`src/rtl/stopwatch_pkg.sv`:
```
// Shared types and constants for the stopwatch: FSM encoding, field widths, time payload.
package stopwatch_pkg;

    localparam int unsigned MS_W  = 10;
    localparam int unsigned SEC_W = 6;
    localparam int unsigned MIN_W = 6;

    localparam logic [MS_W-1:0]  MS_MAX  = MS_W'(999);
    localparam logic [SEC_W-1:0] SEC_MAX = SEC_W'(59);

    typedef enum logic [1:0] {
        ST_IDLE = 2'b00,
        ST_RUN  = 2'b01,
        ST_STOP = 2'b10,
        ST_LAP  = 2'b11
    } sw_state_t;

    typedef struct packed {
        logic [MIN_W-1:0] min;
        logic [SEC_W-1:0] sec;
        logic [MS_W-1:0]  ms;
    } sw_time_t;

endpackage

```
`src/rtl/edge_sync.sv`:
```
// Synchronizer chain for an asynchronous level, followed by a one-cycle rising-edge pulse.
module edge_sync #(
    parameter int unsigned SYNC_STAGES = 2
) (
    input  logic i_clk,
    input  logic i_rst_n,
    input  logic i_async,
    output logic o_pulse_c
);

    logic [SYNC_STAGES-1:0] r_sync;
    logic                   r_prev;

    always_ff @(posedge i_clk or negedge i_rst_n) begin
        if (!i_rst_n) begin
            r_sync <= '0;
            r_prev <= 1'b0;
        end else begin
            r_sync <= {r_sync[SYNC_STAGES-2:0], i_async};
            r_prev <= r_sync[SYNC_STAGES-1];
        end
    end

    // Pulse is combinational so the consumer registers it in the same cycle.
    assign o_pulse_c = r_sync[SYNC_STAGES-1] & ~r_prev;

endmodule

```
`src/rtl/stopwatch_ctrl.sv`:
```
// Stopwatch: start/stop/lap/clear FSM, cascaded ms/sec/min counters, lap register and display mux.
module stopwatch_ctrl
    import stopwatch_pkg::*;
#(
    parameter int unsigned SYNC_STAGES = 2,
    parameter int unsigned MAX_MIN     = 59
) (
    input  logic             Clock_5K,
    input  logic             Reset,
    input  logic             Clock_1MSec,
    input  logic             Btn_StartStop,
    input  logic             Btn_LapClear,
    output logic [MIN_W-1:0] Disp_Min,
    output logic [SEC_W-1:0] Disp_Sec,
    output logic [MS_W-1:0]  Disp_MSec,
    output logic             Running,
    output logic             Lap_Active,
    output logic             Overflow
);

    localparam logic [MIN_W-1:0] MIN_LAST = MIN_W'(MAX_MIN);

    logic      w_tick;
    logic      w_ss_p;
    logic      w_lc_p;

    sw_state_t r_state;
    sw_state_t w_state_nxt;
    logic      w_capture;
    logic      w_clear;

    sw_time_t  r_cnt;
    sw_time_t  w_cnt_nxt;
    sw_time_t  r_lap;
    sw_time_t  w_lap_nxt;
    sw_time_t  r_disp;
    sw_time_t  w_disp_nxt;
    logic      w_count_en;
    logic      w_wrap_all;
    logic      r_overflow;
    logic      w_overflow_nxt;
    logic      r_running;
    logic      r_lap_active;

    edge_sync #(.SYNC_STAGES(SYNC_STAGES)) u_sync_tick (
        .i_clk     (Clock_5K),
        .i_rst_n   (Reset),
        .i_async   (Clock_1MSec),
        .o_pulse_c (w_tick)
    );

    edge_sync #(.SYNC_STAGES(SYNC_STAGES)) u_sync_ss (
        .i_clk     (Clock_5K),
        .i_rst_n   (Reset),
        .i_async   (Btn_StartStop),
        .o_pulse_c (w_ss_p)
    );

    edge_sync #(.SYNC_STAGES(SYNC_STAGES)) u_sync_lc (
        .i_clk     (Clock_5K),
        .i_rst_n   (Reset),
        .i_async   (Btn_LapClear),
        .o_pulse_c (w_lc_p)
    );

    always_ff @(posedge Clock_5K or negedge Reset) begin
        if (!Reset) begin
            r_state <= ST_IDLE;
        end else begin
            r_state <= w_state_nxt;
        end
    end

    // Start/stop has priority: a same-cycle lap/clear press is dropped.
    always_comb begin
        w_state_nxt = r_state;
        w_capture   = 1'b0;
        w_clear     = 1'b0;
        case (r_state)
            ST_IDLE: begin
                if (w_ss_p) w_state_nxt = ST_RUN;
            end
            ST_RUN: begin
                if (w_ss_p) begin
                    w_state_nxt = ST_STOP;
                end else if (w_lc_p) begin
                    w_state_nxt = ST_LAP;
                    w_capture   = 1'b1;
                end
            end
            ST_LAP: begin
                if (w_ss_p) begin
                    w_state_nxt = ST_STOP;
                end else if (w_lc_p) begin
                    w_state_nxt = ST_RUN;
                end
            end
            ST_STOP: begin
                if (w_ss_p) begin
                    w_state_nxt = ST_RUN;
                end else if (w_lc_p) begin
                    w_state_nxt = ST_IDLE;
                    w_clear     = 1'b1;
                end
            end
            default: w_state_nxt = ST_IDLE;
        endcase
    end

    // Counting is gated by the pre-transition state.
    assign w_count_en = w_tick && ((r_state == ST_RUN) || (r_state == ST_LAP));

    always_comb begin
        w_cnt_nxt  = r_cnt;
        w_wrap_all = 1'b0;
        if (w_clear) begin
            w_cnt_nxt = '0;
        end else if (w_count_en) begin
            if (r_cnt.ms != MS_MAX) begin
                w_cnt_nxt.ms = r_cnt.ms + MS_W'(1);
            end else begin
                w_cnt_nxt.ms = '0;
                if (r_cnt.sec != SEC_MAX) begin
                    w_cnt_nxt.sec = r_cnt.sec + SEC_W'(1);
                end else begin
                    w_cnt_nxt.sec = '0;
                    if (r_cnt.min != MIN_LAST) begin
                        w_cnt_nxt.min = r_cnt.min + MIN_W'(1);
                    end else begin
                        w_cnt_nxt.min = '0;
                        w_wrap_all    = 1'b1;
                    end
                end
            end
        end
    end

    // Lap captures the pre-increment live value; display follows the next state.
    always_comb begin
        w_lap_nxt      = r_lap;
        w_overflow_nxt = r_overflow | w_wrap_all;
        if (w_clear) begin
            w_lap_nxt      = '0;
            w_overflow_nxt = 1'b0;
        end else if (w_capture) begin
            w_lap_nxt = r_cnt;
        end
        w_disp_nxt = (w_state_nxt == ST_LAP) ? w_lap_nxt : w_cnt_nxt;
    end

    always_ff @(posedge Clock_5K or negedge Reset) begin
        if (!Reset) begin
            r_cnt        <= '0;
            r_lap        <= '0;
            r_disp       <= '0;
            r_overflow   <= 1'b0;
            r_running    <= 1'b0;
            r_lap_active <= 1'b0;
        end else begin
            r_cnt        <= w_cnt_nxt;
            r_lap        <= w_lap_nxt;
            r_disp       <= w_disp_nxt;
            r_overflow   <= w_overflow_nxt;
            r_running    <= (w_state_nxt == ST_RUN) || (w_state_nxt == ST_LAP);
            r_lap_active <= (w_state_nxt == ST_LAP);
        end
    end

    assign Disp_Min   = r_disp.min;
    assign Disp_Sec   = r_disp.sec;
    assign Disp_MSec  = r_disp.ms;
    assign Running    = r_running;
    assign Lap_Active = r_lap_active;
    assign Overflow   = r_overflow;

endmodule

```
`config.mk`:
```
export PLATFORM = ihp-sg13g2
export DESIGN_NAME = stopwatch_ctrl
export DESIGN_NICKNAME = d
export VERILOG_FILES = /design/src/rtl/stopwatch_pkg.sv /design/src/rtl/edge_sync.sv /design/src/rtl/stopwatch_ctrl.sv
export SDC_FILE = /design/constraint.sdc
export NUM_CORES = 1
export LEC_CHECK = 0
export BUFFER_PORTS_ARGS = -buffer_cell sg13g2_buf_2
export CORE_MARGIN = 20
export CORE_UTILIZATION = 50
export CTS_BUF_LIST = sg13g2_buf_8 sg13g2_buf_16
export DETAILED_ROUTE_END_ITERATION = 7
export PLACE_DENSITY = 0.73
export SYNTH_ARGS = -nofsm -noshare
export SYNTH_HDL_FRONTEND = slang
export SYNTH_SLANG_ARGS = --single-unit
```
`constraint.sdc`:
```
create_clock -name Clock_5K -period 3.22 [get_ports Clock_5K]
set_input_delay 0.966 -clock Clock_5K [delete_from_list [all_inputs] [get_ports Clock_5K]]
set_output_delay 0.966 -clock Clock_5K [all_outputs]
set_load 0.01 [all_outputs]
```
==> impl_metrics.toml, run 1 <==
[flow_run]
maxCapViolCount = 0

[synthesis]
yosys-top-cells-count = "dfrbpq_1, nand2_1, a21oi_1, nor2_1, mux2_1"
syn_avg_cell_area_um2 = 19.3
synthCells = 336
synthTopCellsByArea = "dfrbpq_1, mux2_1, nand2_1, a21oi_1, nor2_1"
seq_area_frac_synth = 0.597
synth_area_leader_cell = "dfrbpq_1"
synthesis.area_um2 = 6480
synth_cell_types = 32
yosysWarnings = 1
syn_nets = 341
yosysTopAreaCellShare = 0.597
ys_ff_latch = 79
synth-main-ff-cell = "dfrbpq_1"
synth_most_common_cell = "dfrbpq_1"

[routing]
drtAntennaViolNets = 0
firstDrtPassIters = 4
wl_metal2_um = 5570
drt-initial-drc-count = 155
avgViaCountPerCell = 6.56
wl_per_cell_um = 27.2
wl_um = 10800
vias = 2597
dr_wl_metal3_um = 4850
dr_wl_metal4_um = 335
route.detailed.drc = 0

[cells_and_area]
diodes = 0
drive_above_1_share = 0.141
final_area_um2 = 7570
fill_cells = 610
layout.nets = 402
area_growth_pct = 16.9

[cts]
cts_buffer_depth = 2
h-tree-depth = 4
cts_tree = "built"
cts_buffers = 17
clkLatencyLatePin_ns = 0.29
ctsHoldBuffers = 0
clockRootBuffer = "buf_8"
cts_setup_buffers = 0
clkTransAtPathRegs_ns = 0.03
ctsResizeCount = 0
clock_sinks = 79

[timing]
skew_ns = 0.00458
max_freq_mhz = 588
worst_pin_slew_ns = 0.419
final-setup-viol-count = 0
rsz0062_at_grt = "false"
timing.final.crit_period_ns = 1.70
slew_violations = 0
finalHoldViolations = 0
drv_fanout = 1
setup_tns_ns = 0
timing.final.crit_share = 0.528
timing.slew.headroom = 0.833

[power]
p_total_uw = 2820
peakVddDrop_mv = 4.87
clkPwrFrac = 0.371
power_density_nw_per_um2 = 373
sw_frac_of_total = 0.180
p_seq_frac = 0.530
p_int_uw = 2320
p_switching_uw = 507
combPwrFrac = 0.099
leakage_uw = 0.353

[floorplanning]
rows = 29
core_um2 = 12400
start_util = 0.522
die-area_um2 = 23700
ios = 30
fp.dieH_um = 154
die_x_um = 154
taps = 0

[run_status]
violations = "fanout limit"
outcome = "finished with violations"

[setup_path]
crit_chain = "nor2b_1, nand4_1, buf_1, buf_1, mux2_1, and2_1, a21o_1"
cp.required_ns = 3.39
crit_arrival_ns = 1.87
crit_path_end_kind = "flop"
path_class = "reg -> reg"
path_max_fanout = 8
slowest_stage = "nand4_1"
cp_common_cell = "buf_1"
startpoint_type = "flop"
slowest_delay_ns = 0.40

[grt]
grt_pass1_wl_um = 17200
grt_pass1_vias = 2738
grt_max_degree = 17
grt_overflow = 0
antenna_found_initial = 0
grt_usage = 0.0644

[placed_design]
place.gp.congestion = 0.477
placed_cell_area_um2 = 6820
dp_hpwl_um = 7880
portBuffers = 29

[worst_hold_path]
min_path_type = "reg -> reg"
-- critical path, delay by kind of cell, from the launching register on --
family | cells | cell delay [ns]
buffers and inverters | 2 | 0.46
AO/OA/AOI/OAI | 1 | 0.11
AND/OR/NAND/NOR | 3 | 0.64
flip-flops | 1 | 0.19
multiplexers | 1 | 0.18
-- kinds of logic (layout without fill, tap and decap cells) --
logic type,after synthesis,count (layout),share of synthesized area
AOI/OAI and AO/OA,51,51,0.0762
xor gates and xnor gates,12,12,0.0269
buffers and inverters,24,84,0.0275
DFF,79,79,0.597
muxes,25,25,0.0700
and+or+nand+nor,145,145,0.202
-- stage by stage --
step / hold slack (ns) / util / setup slack, ns / cells
2_1_floorplan: 0.184 / - / 2.02 / 336
3_3_place_gp: 0.185 / 0.549 / 1.37 / 378
3_5_place_dp: 0.184 / 0.549 / 1.33 / 378
4_1_cts: 0.190 / 0.610 / 1.49 / 396
5_1_grt: 0.193 / 0.610 / 1.38 / 396
6_report: 0.190 / 0.610 / 1.52 / 396
-- layer usage --
metal,share of wire,up-vias,GRT usage
Metal1,-,1345,-
Metal2,0.52,1192,0.153
Metal3,0.45,60,0.107
Metal4,0.031,0,0.00348
Metal5,0,-,0
-- path summary, 6_finish.rpt --
kind	to	cells after the start	startpoint	slack, ns
worst max-delay path	Disp_Min[2]	7	u_sync_lc.r_sync[1]	1.52
worst min-delay path	u_sync_tick.r_sync[1]	0	u_sync_tick.r_sync[0]	0.19
worst max register to register	Disp_Min[2]	7	u_sync_lc.r_sync[1]	1.52
worst min register to register	u_sync_tick.r_sync[1]	0	u_sync_tick.r_sync[0]	0.19
max in group asynchronous	r_cnt[3]	4	Reset	1.66
min in group asynchronous	Disp_MSec[5]	1	Reset	0.92
-- registers in the layout (all words and copies together), names as in the netlist, 2 cells and up --
signal and flops:
Disp_Sec 6, u_sync_tick.r_sync 2, u_sync_ss.r_sync 2, r_cnt 22
Disp_Min 6, Disp_MSec 10, r_lap 22, u_sync_lc.r_sync 2
-- layout by cell type, fill, tap and decap left out, types with 4 or more instances in the layout --
cell,synthesis,routed
nor3_1,7,7
nand2b_1,5,5
mux2_1,25,25
nand3_1,17,17
buf_16,0,16
buf_2,7,31
buf_1,6,25
o21ai_1,17,17
nor2b_1,4,4
dfrbpq_1,79,79
xnor2_1,9,9
nor4_1,4,4
nand4_1,7,7
and2_1,15,15
nor2_1,26,26
a21oi_1,26,26
inv_1,9,10
nand2_1,40,40
-- layout make-up --
type	count	area, um2	area share
Clock inverter	1	5.44	0.000719
Sequential cell	79	3870	0.511
Inverter	10	56.2	0.00743
Timing Repair Buffer	56	463	0.0611
Clock buffer	17	749	0.0989
Multi-Input combinational cell	233	2430	0.321
-- power groups by stage --
stage          logic, uW  clock network [uW]  registers [uW]
6_report             281                1050            1490
5_1_grt              314                1100            1500
4_1_cts              287                1060            1500
3_5_place_dp         285                   0            1510
3_3_place_gp         278                   0            1510
2_1_floorplan        178                   0            1510
Note: power is estimated with default switching activity, not from simulation.
==> run 2: changes to the inputs <==
Clock period 3.22 ns to 1.6 ns, I/O delays scaled along.
==> impl_metrics.toml, run 2 (synthesis gave the netlist of run 1 again) <==
[run_status]
outcome = "finished with violations"
violations = "fanout limit"

[cells_and_area]
final_common_cell = "dfrbpq_1"
final_cell_mix = "dfrbpq_1, nand2_1, buf_2, buf_1"
fill_cells = 596
final_area_um2 = 7680
diodes = 0
area_growth_pct = 18.5
layout.nets = 413
drive_above_1_share = 0.147
postLayoutCoreUtil = 0.618

[grt]
grt_usage = 0.0628
grt_max_degree = 17
grt_pass1_wl_um = 16800
antenna_found_initial = 0
grt_pass1_vias = 2725
grt_overflow = 0

[power]
peakVddDrop_mv = 7.75
p_seq_frac = 0.528
p_int_uw = 4680
leakage_uw = 0.352
sw_frac_of_total = 0.179
power_density_nw_per_um2 = 742
clkPwrFrac = 0.370
combPwrFrac = 0.103
p_switching_uw = 1020
p_total_uw = 5700

[floorplanning]
ios = 30
taps = 0
fp.dieH_um = 154
core_um2 = 12400
die-area_um2 = 23700
start_util = 0.522
die_x_um = 154
rows = 29

[cts]
clkLatencyLatePin_ns = 0.29
h-tree-depth = 4
cts_buffers = 17
cts_setup_buffers = 0
ctsHoldBuffers = 0
clkTransAtPathRegs_ns = 0.03
ctsResizeCount = 0
clock_sinks = 79
cts_buffer_depth = 2
cts_tree = "built"
clockRootBuffer = "buf_8"

[routing]
wl_per_cell_um = 25.5
vias = 2597
wl_um = 10400
route.detailed.drc = 0
firstDrtPassIters = 4
drtAntennaViolNets = 0
avgViaCountPerCell = 6.38
drt-initial-drc-count = 147

[setup_path]
r2r_cells = 5
path_class = "reg -> reg"
startpoint_type = "flop"
crit_arrival_ns = 1.59
slowest_stage = "nor2_1"
crit_buf_inv = 0
path_max_fanout = 7
crit_path_end_kind = "flop"
slowest_delay_ns = 0.27
r2r-start = "Running"
rrSetupSlack_ns = 0.19
crit_chain = "nand3b_1, nor2_1, and4_1, mux2_1, a21o_1"
critPathTopFamily = "simple AND/OR/NAND/NOR gates"
rr_endpoint = "Disp_Min[0]"
cp.required_ns = 1.78

[worst_hold_path]
holdPathEnd = "u_sync_tick.r_sync[1]"
min_path_type = "reg -> reg"
hold_path_depth = 0
hold_path.startpoint = "u_sync_tick.r_sync[0]"

[timing]
slew_violations = 0
skew_ns = 0.00540
timing.final.crit_share = 0.884
finalHoldViolations = 0
max_freq_mhz = 707
rsz0062_at_grt = "false"
final-setup-viol-count = 0
worst_pin_slew_ns = 0.326
drv_fanout = 1
setup_tns_ns = 0
timing.final.crit_period_ns = 1.41
timing.slew.headroom = 0.870

[placed_design]
placed_cell_area_um2 = 6920
place.gp.congestion = 0.476
dp_hpwl_um = 7760
portBuffers = 29

[flow_run]
maxCapViolCount = 0
==> run 2: changes by cell type in the layout (fill, tap and decap cells not counted), sizes merged <==
cell,delta
buf,+11
==> run 2: power groups by stage <==
stage | Sequential, uW | Combinational (uW) | Clock (uW)
global route | 3020 | 646 | 2210
finish | 3010 | 585 | 2110
CTS | 3010 | 595 | 2130
floorplan | 3040 | 358 | 0
detailed placement | 3030 | 592 | 0
global placement | 3020 | 585 | 0
==> run 2: layout make-up <==
cell class / count / area, um2 / area share
inverter: 10 / 56.2 / 0.00733
multi-input combinational: 233 / 2430 / 0.316
timing repair buffer: 67 / 566 / 0.0737
clock inverter: 1 / 5.44 / 0.000709
sequential: 79 / 3870 / 0.504
clock buffer: 17 / 749 / 0.0976
==> run 2: per-stage QoR <==
step	cells	worst slack, ns	hold WS [ns]
6_report	407	0.186	0.191
5_1_grt	407	0.0407	0.191
4_1_cts	407	0.198	0.192
3_5_place_dp	389	0.213	0.184
3_3_place_gp	389	0.270	0.185
2_1_floorplan	336	0.465	0.184
==> run 2: worst max path at each step <==
stage | from | end | cells past startpoint
2_1_floorplan | Running | Disp_Min[5] | 6
3_3_place_gp | Running | Disp_Min[0] | 5
3_5_place_dp | Running | Disp_MSec[9] | 6
4_1_cts | Running | Disp_Min[0] | 5
5_1_grt | Running | Disp_MSec[9] | 6
6_report | Running | Disp_Min[0] | 5
==> run 2: per-layer routing <==
metal | vias to the layer above | wire (um) | global-route usage
Metal4 | 0 | 292 | 0.00561
Metal5 | - | 0 | 0
Metal3 | 49 | 4700 | 0.101
Metal2 | 1184 | 5400 | 0.151
Metal1 | 1364 | - | -
==> run 3: changes to the inputs <==
--- a/config.mk
+++ b/config.mk
@@ -9,6 +9,6 @@
 export CORE_MARGIN = 20
-export CORE_UTILIZATION = 50
+export CORE_UTILIZATION = 45
 export CTS_BUF_LIST = sg13g2_buf_8 sg13g2_buf_16
 export DETAILED_ROUTE_END_ITERATION = 7
-export PLACE_DENSITY = 0.73
+export PLACE_DENSITY = 0.67
 export SYNTH_ARGS = -nofsm -noshare
--- a/constraint.sdc
+++ b/constraint.sdc
@@ -3,2 +3,2 @@
 set_output_delay 0.48 -clock Clock_5K [all_outputs]
-set_load 0.01 [all_outputs]
+set_load 0.005 [all_outputs]
==> impl_metrics.toml, run 3 (synthesis gave the netlist of run 1 again) <==
[grt]
grt_pass1_wl_um = 17200
grt_overflow = 0
antenna_found_initial = 0
use_metal4 = 0
grt_pass1_vias = 2797
grt_use_metal3 = 0.0958
grt_usage = 0.0587
grt.busiest_layer = "Metal2"
use_metal2 = 0.145
grt_max_degree = 17

[floorplanning]
start_util = 0.462
taps = 0
die-area_um2 = 25600
ios = 30
die_x_um = 160
rows = 31
fp.dieH_um = 160
core_um2 = 14000

[setup_path]
crit_path_end_kind = "flop"
r2r_cells = 7
cp_common_cell = "buf_1"
crit_arrival_ns = 1.58
path_depth = 7
slowest_stage = "dfrbpq_1"
critPathTopFamily = "simple AND/OR/NAND/NOR gates"
crit_chain = "nand3b_1, buf_1, buf_1, or2_1, or3_1, a21oi_1, mux2_1"
path_max_fanout = 7
startpoint_type = "flop"
path_class = "reg -> reg"
slowest_delay_ns = 0.25
crit_buf_inv = 2
cp.required_ns = 1.77

[timing]
timing.final.crit_share = 0.877
finalHoldViolations = 0
setup_tns_ns = 0
timing.slew.headroom = 0.883
skew_ns = 0.00535
max_freq_mhz = 713
timing.final.crit_period_ns = 1.40
slew_violations = 0
fin_ws_ns = 0.197
drv_fanout = 1
worst_pin_slew_ns = 0.293
rsz0062_at_grt = "false"
final-setup-viol-count = 0

[power]
power_density_nw_per_um2 = 737
p_total_uw = 5680
peakVddDrop_mv = 10.7
leakage_uw = 0.444

[placed_design]
placed_cells = 394
place.gp.congestion = 0.475
post-place-ws_ns = 0.220
dp_hpwl_um = 7900
portBuffers = 29

[flow_run]
maxCapViolCount = 0

[run_status]
violations = "fanout limit"
outcome = "finished with violations"

[routing]
avgViaCountPerCell = 6.39
drtAntennaViolNets = 0
wl_um = 10500
route.detailed.drc = 0
drt-initial-drc-count = 100
firstDrtPassIters = 4
vias = 2632
wl_per_cell_um = 25.6

[cts]
h-tree-depth = 4
ctsResizeCount = 0
cts_buffers = 17
cts_setup_buffers = 0
cts_tree = "built"
ctsHoldBuffers = 0
clkTransAtPathRegs_ns = 0.03
cts_buffer_depth = 2
clkLatencyLatePin_ns = 0.29
clock_sinks = 79
clockRootBuffer = "buf_8"

[cells_and_area]
postLayoutCoreUtil = 0.551
layout.cells.non_filler = 412
final_cell_mix = "dfrbpq_1, nand2_1, buf_1"
drive_above_1_share = 0.146
diodes = 0
area_growth_pct = 19.0
layout.nets = 418
final_common_cell = "dfrbpq_1"

[worst_hold_path]
min_path_type = "reg -> reg"
hold_path_depth = 0
run 3: power by group:
group          total (uW)  internal [uW]  switching, uW
clock                2100           1490            604
sequential           3010           2940           73.9
combinational         574            242            332
run 3: worst paths after layout:
path | from | slack [ns] | to
setup / recovery | Running | 0.20 | Disp_Sec[1]
hold / removal | u_sync_lc.r_sync[0] | 0.19 | u_sync_lc.r_sync[1]
setup reg to reg | Running | 0.20 | Disp_Sec[1]
hold reg to reg | u_sync_lc.r_sync[0] | 0.19 | u_sync_lc.r_sync[1]
max in group asynchronous | Reset | 0.76 | r_lap[6]
min in group asynchronous | Reset | 0.43 | r_lap[16]
run 3: through the flow:
| stage | area [um2] | hold slack [ns] |
|---|---|---|
| 4_1_cts | 7710 | 0.192 |
| 2_1_floorplan | 6480 | 0.184 |
| 6_report | 7710 | 0.192 |
| 3_5_place_dp | 6960 | 0.184 |
| 3_3_place_gp | 6960 | 0.184 |
| 5_1_grt | 7710 | 0.195 |
run 3: layout make-up:
type	instances	area [um2]
fill	739	6290
sequential	79	3870
multi-input combinational	233	2430
clock buffer	17	749
timing repair buffer	72	601
inverter	10	56.2
clock inverter	1	5.44
run 3: per-layer routing:
| metal | wire length (um) | up-vias | part of all wire |
|---|---|---|---|
| Metal1 | - | 1372 | - |
| Metal2 | 5670 | 1234 | 0.54 |
| Metal3 | 4720 | 26 | 0.45 |
| Metal4 | 145 | 0 | 0.014 |
| Metal5 | 0 | - | 0 |
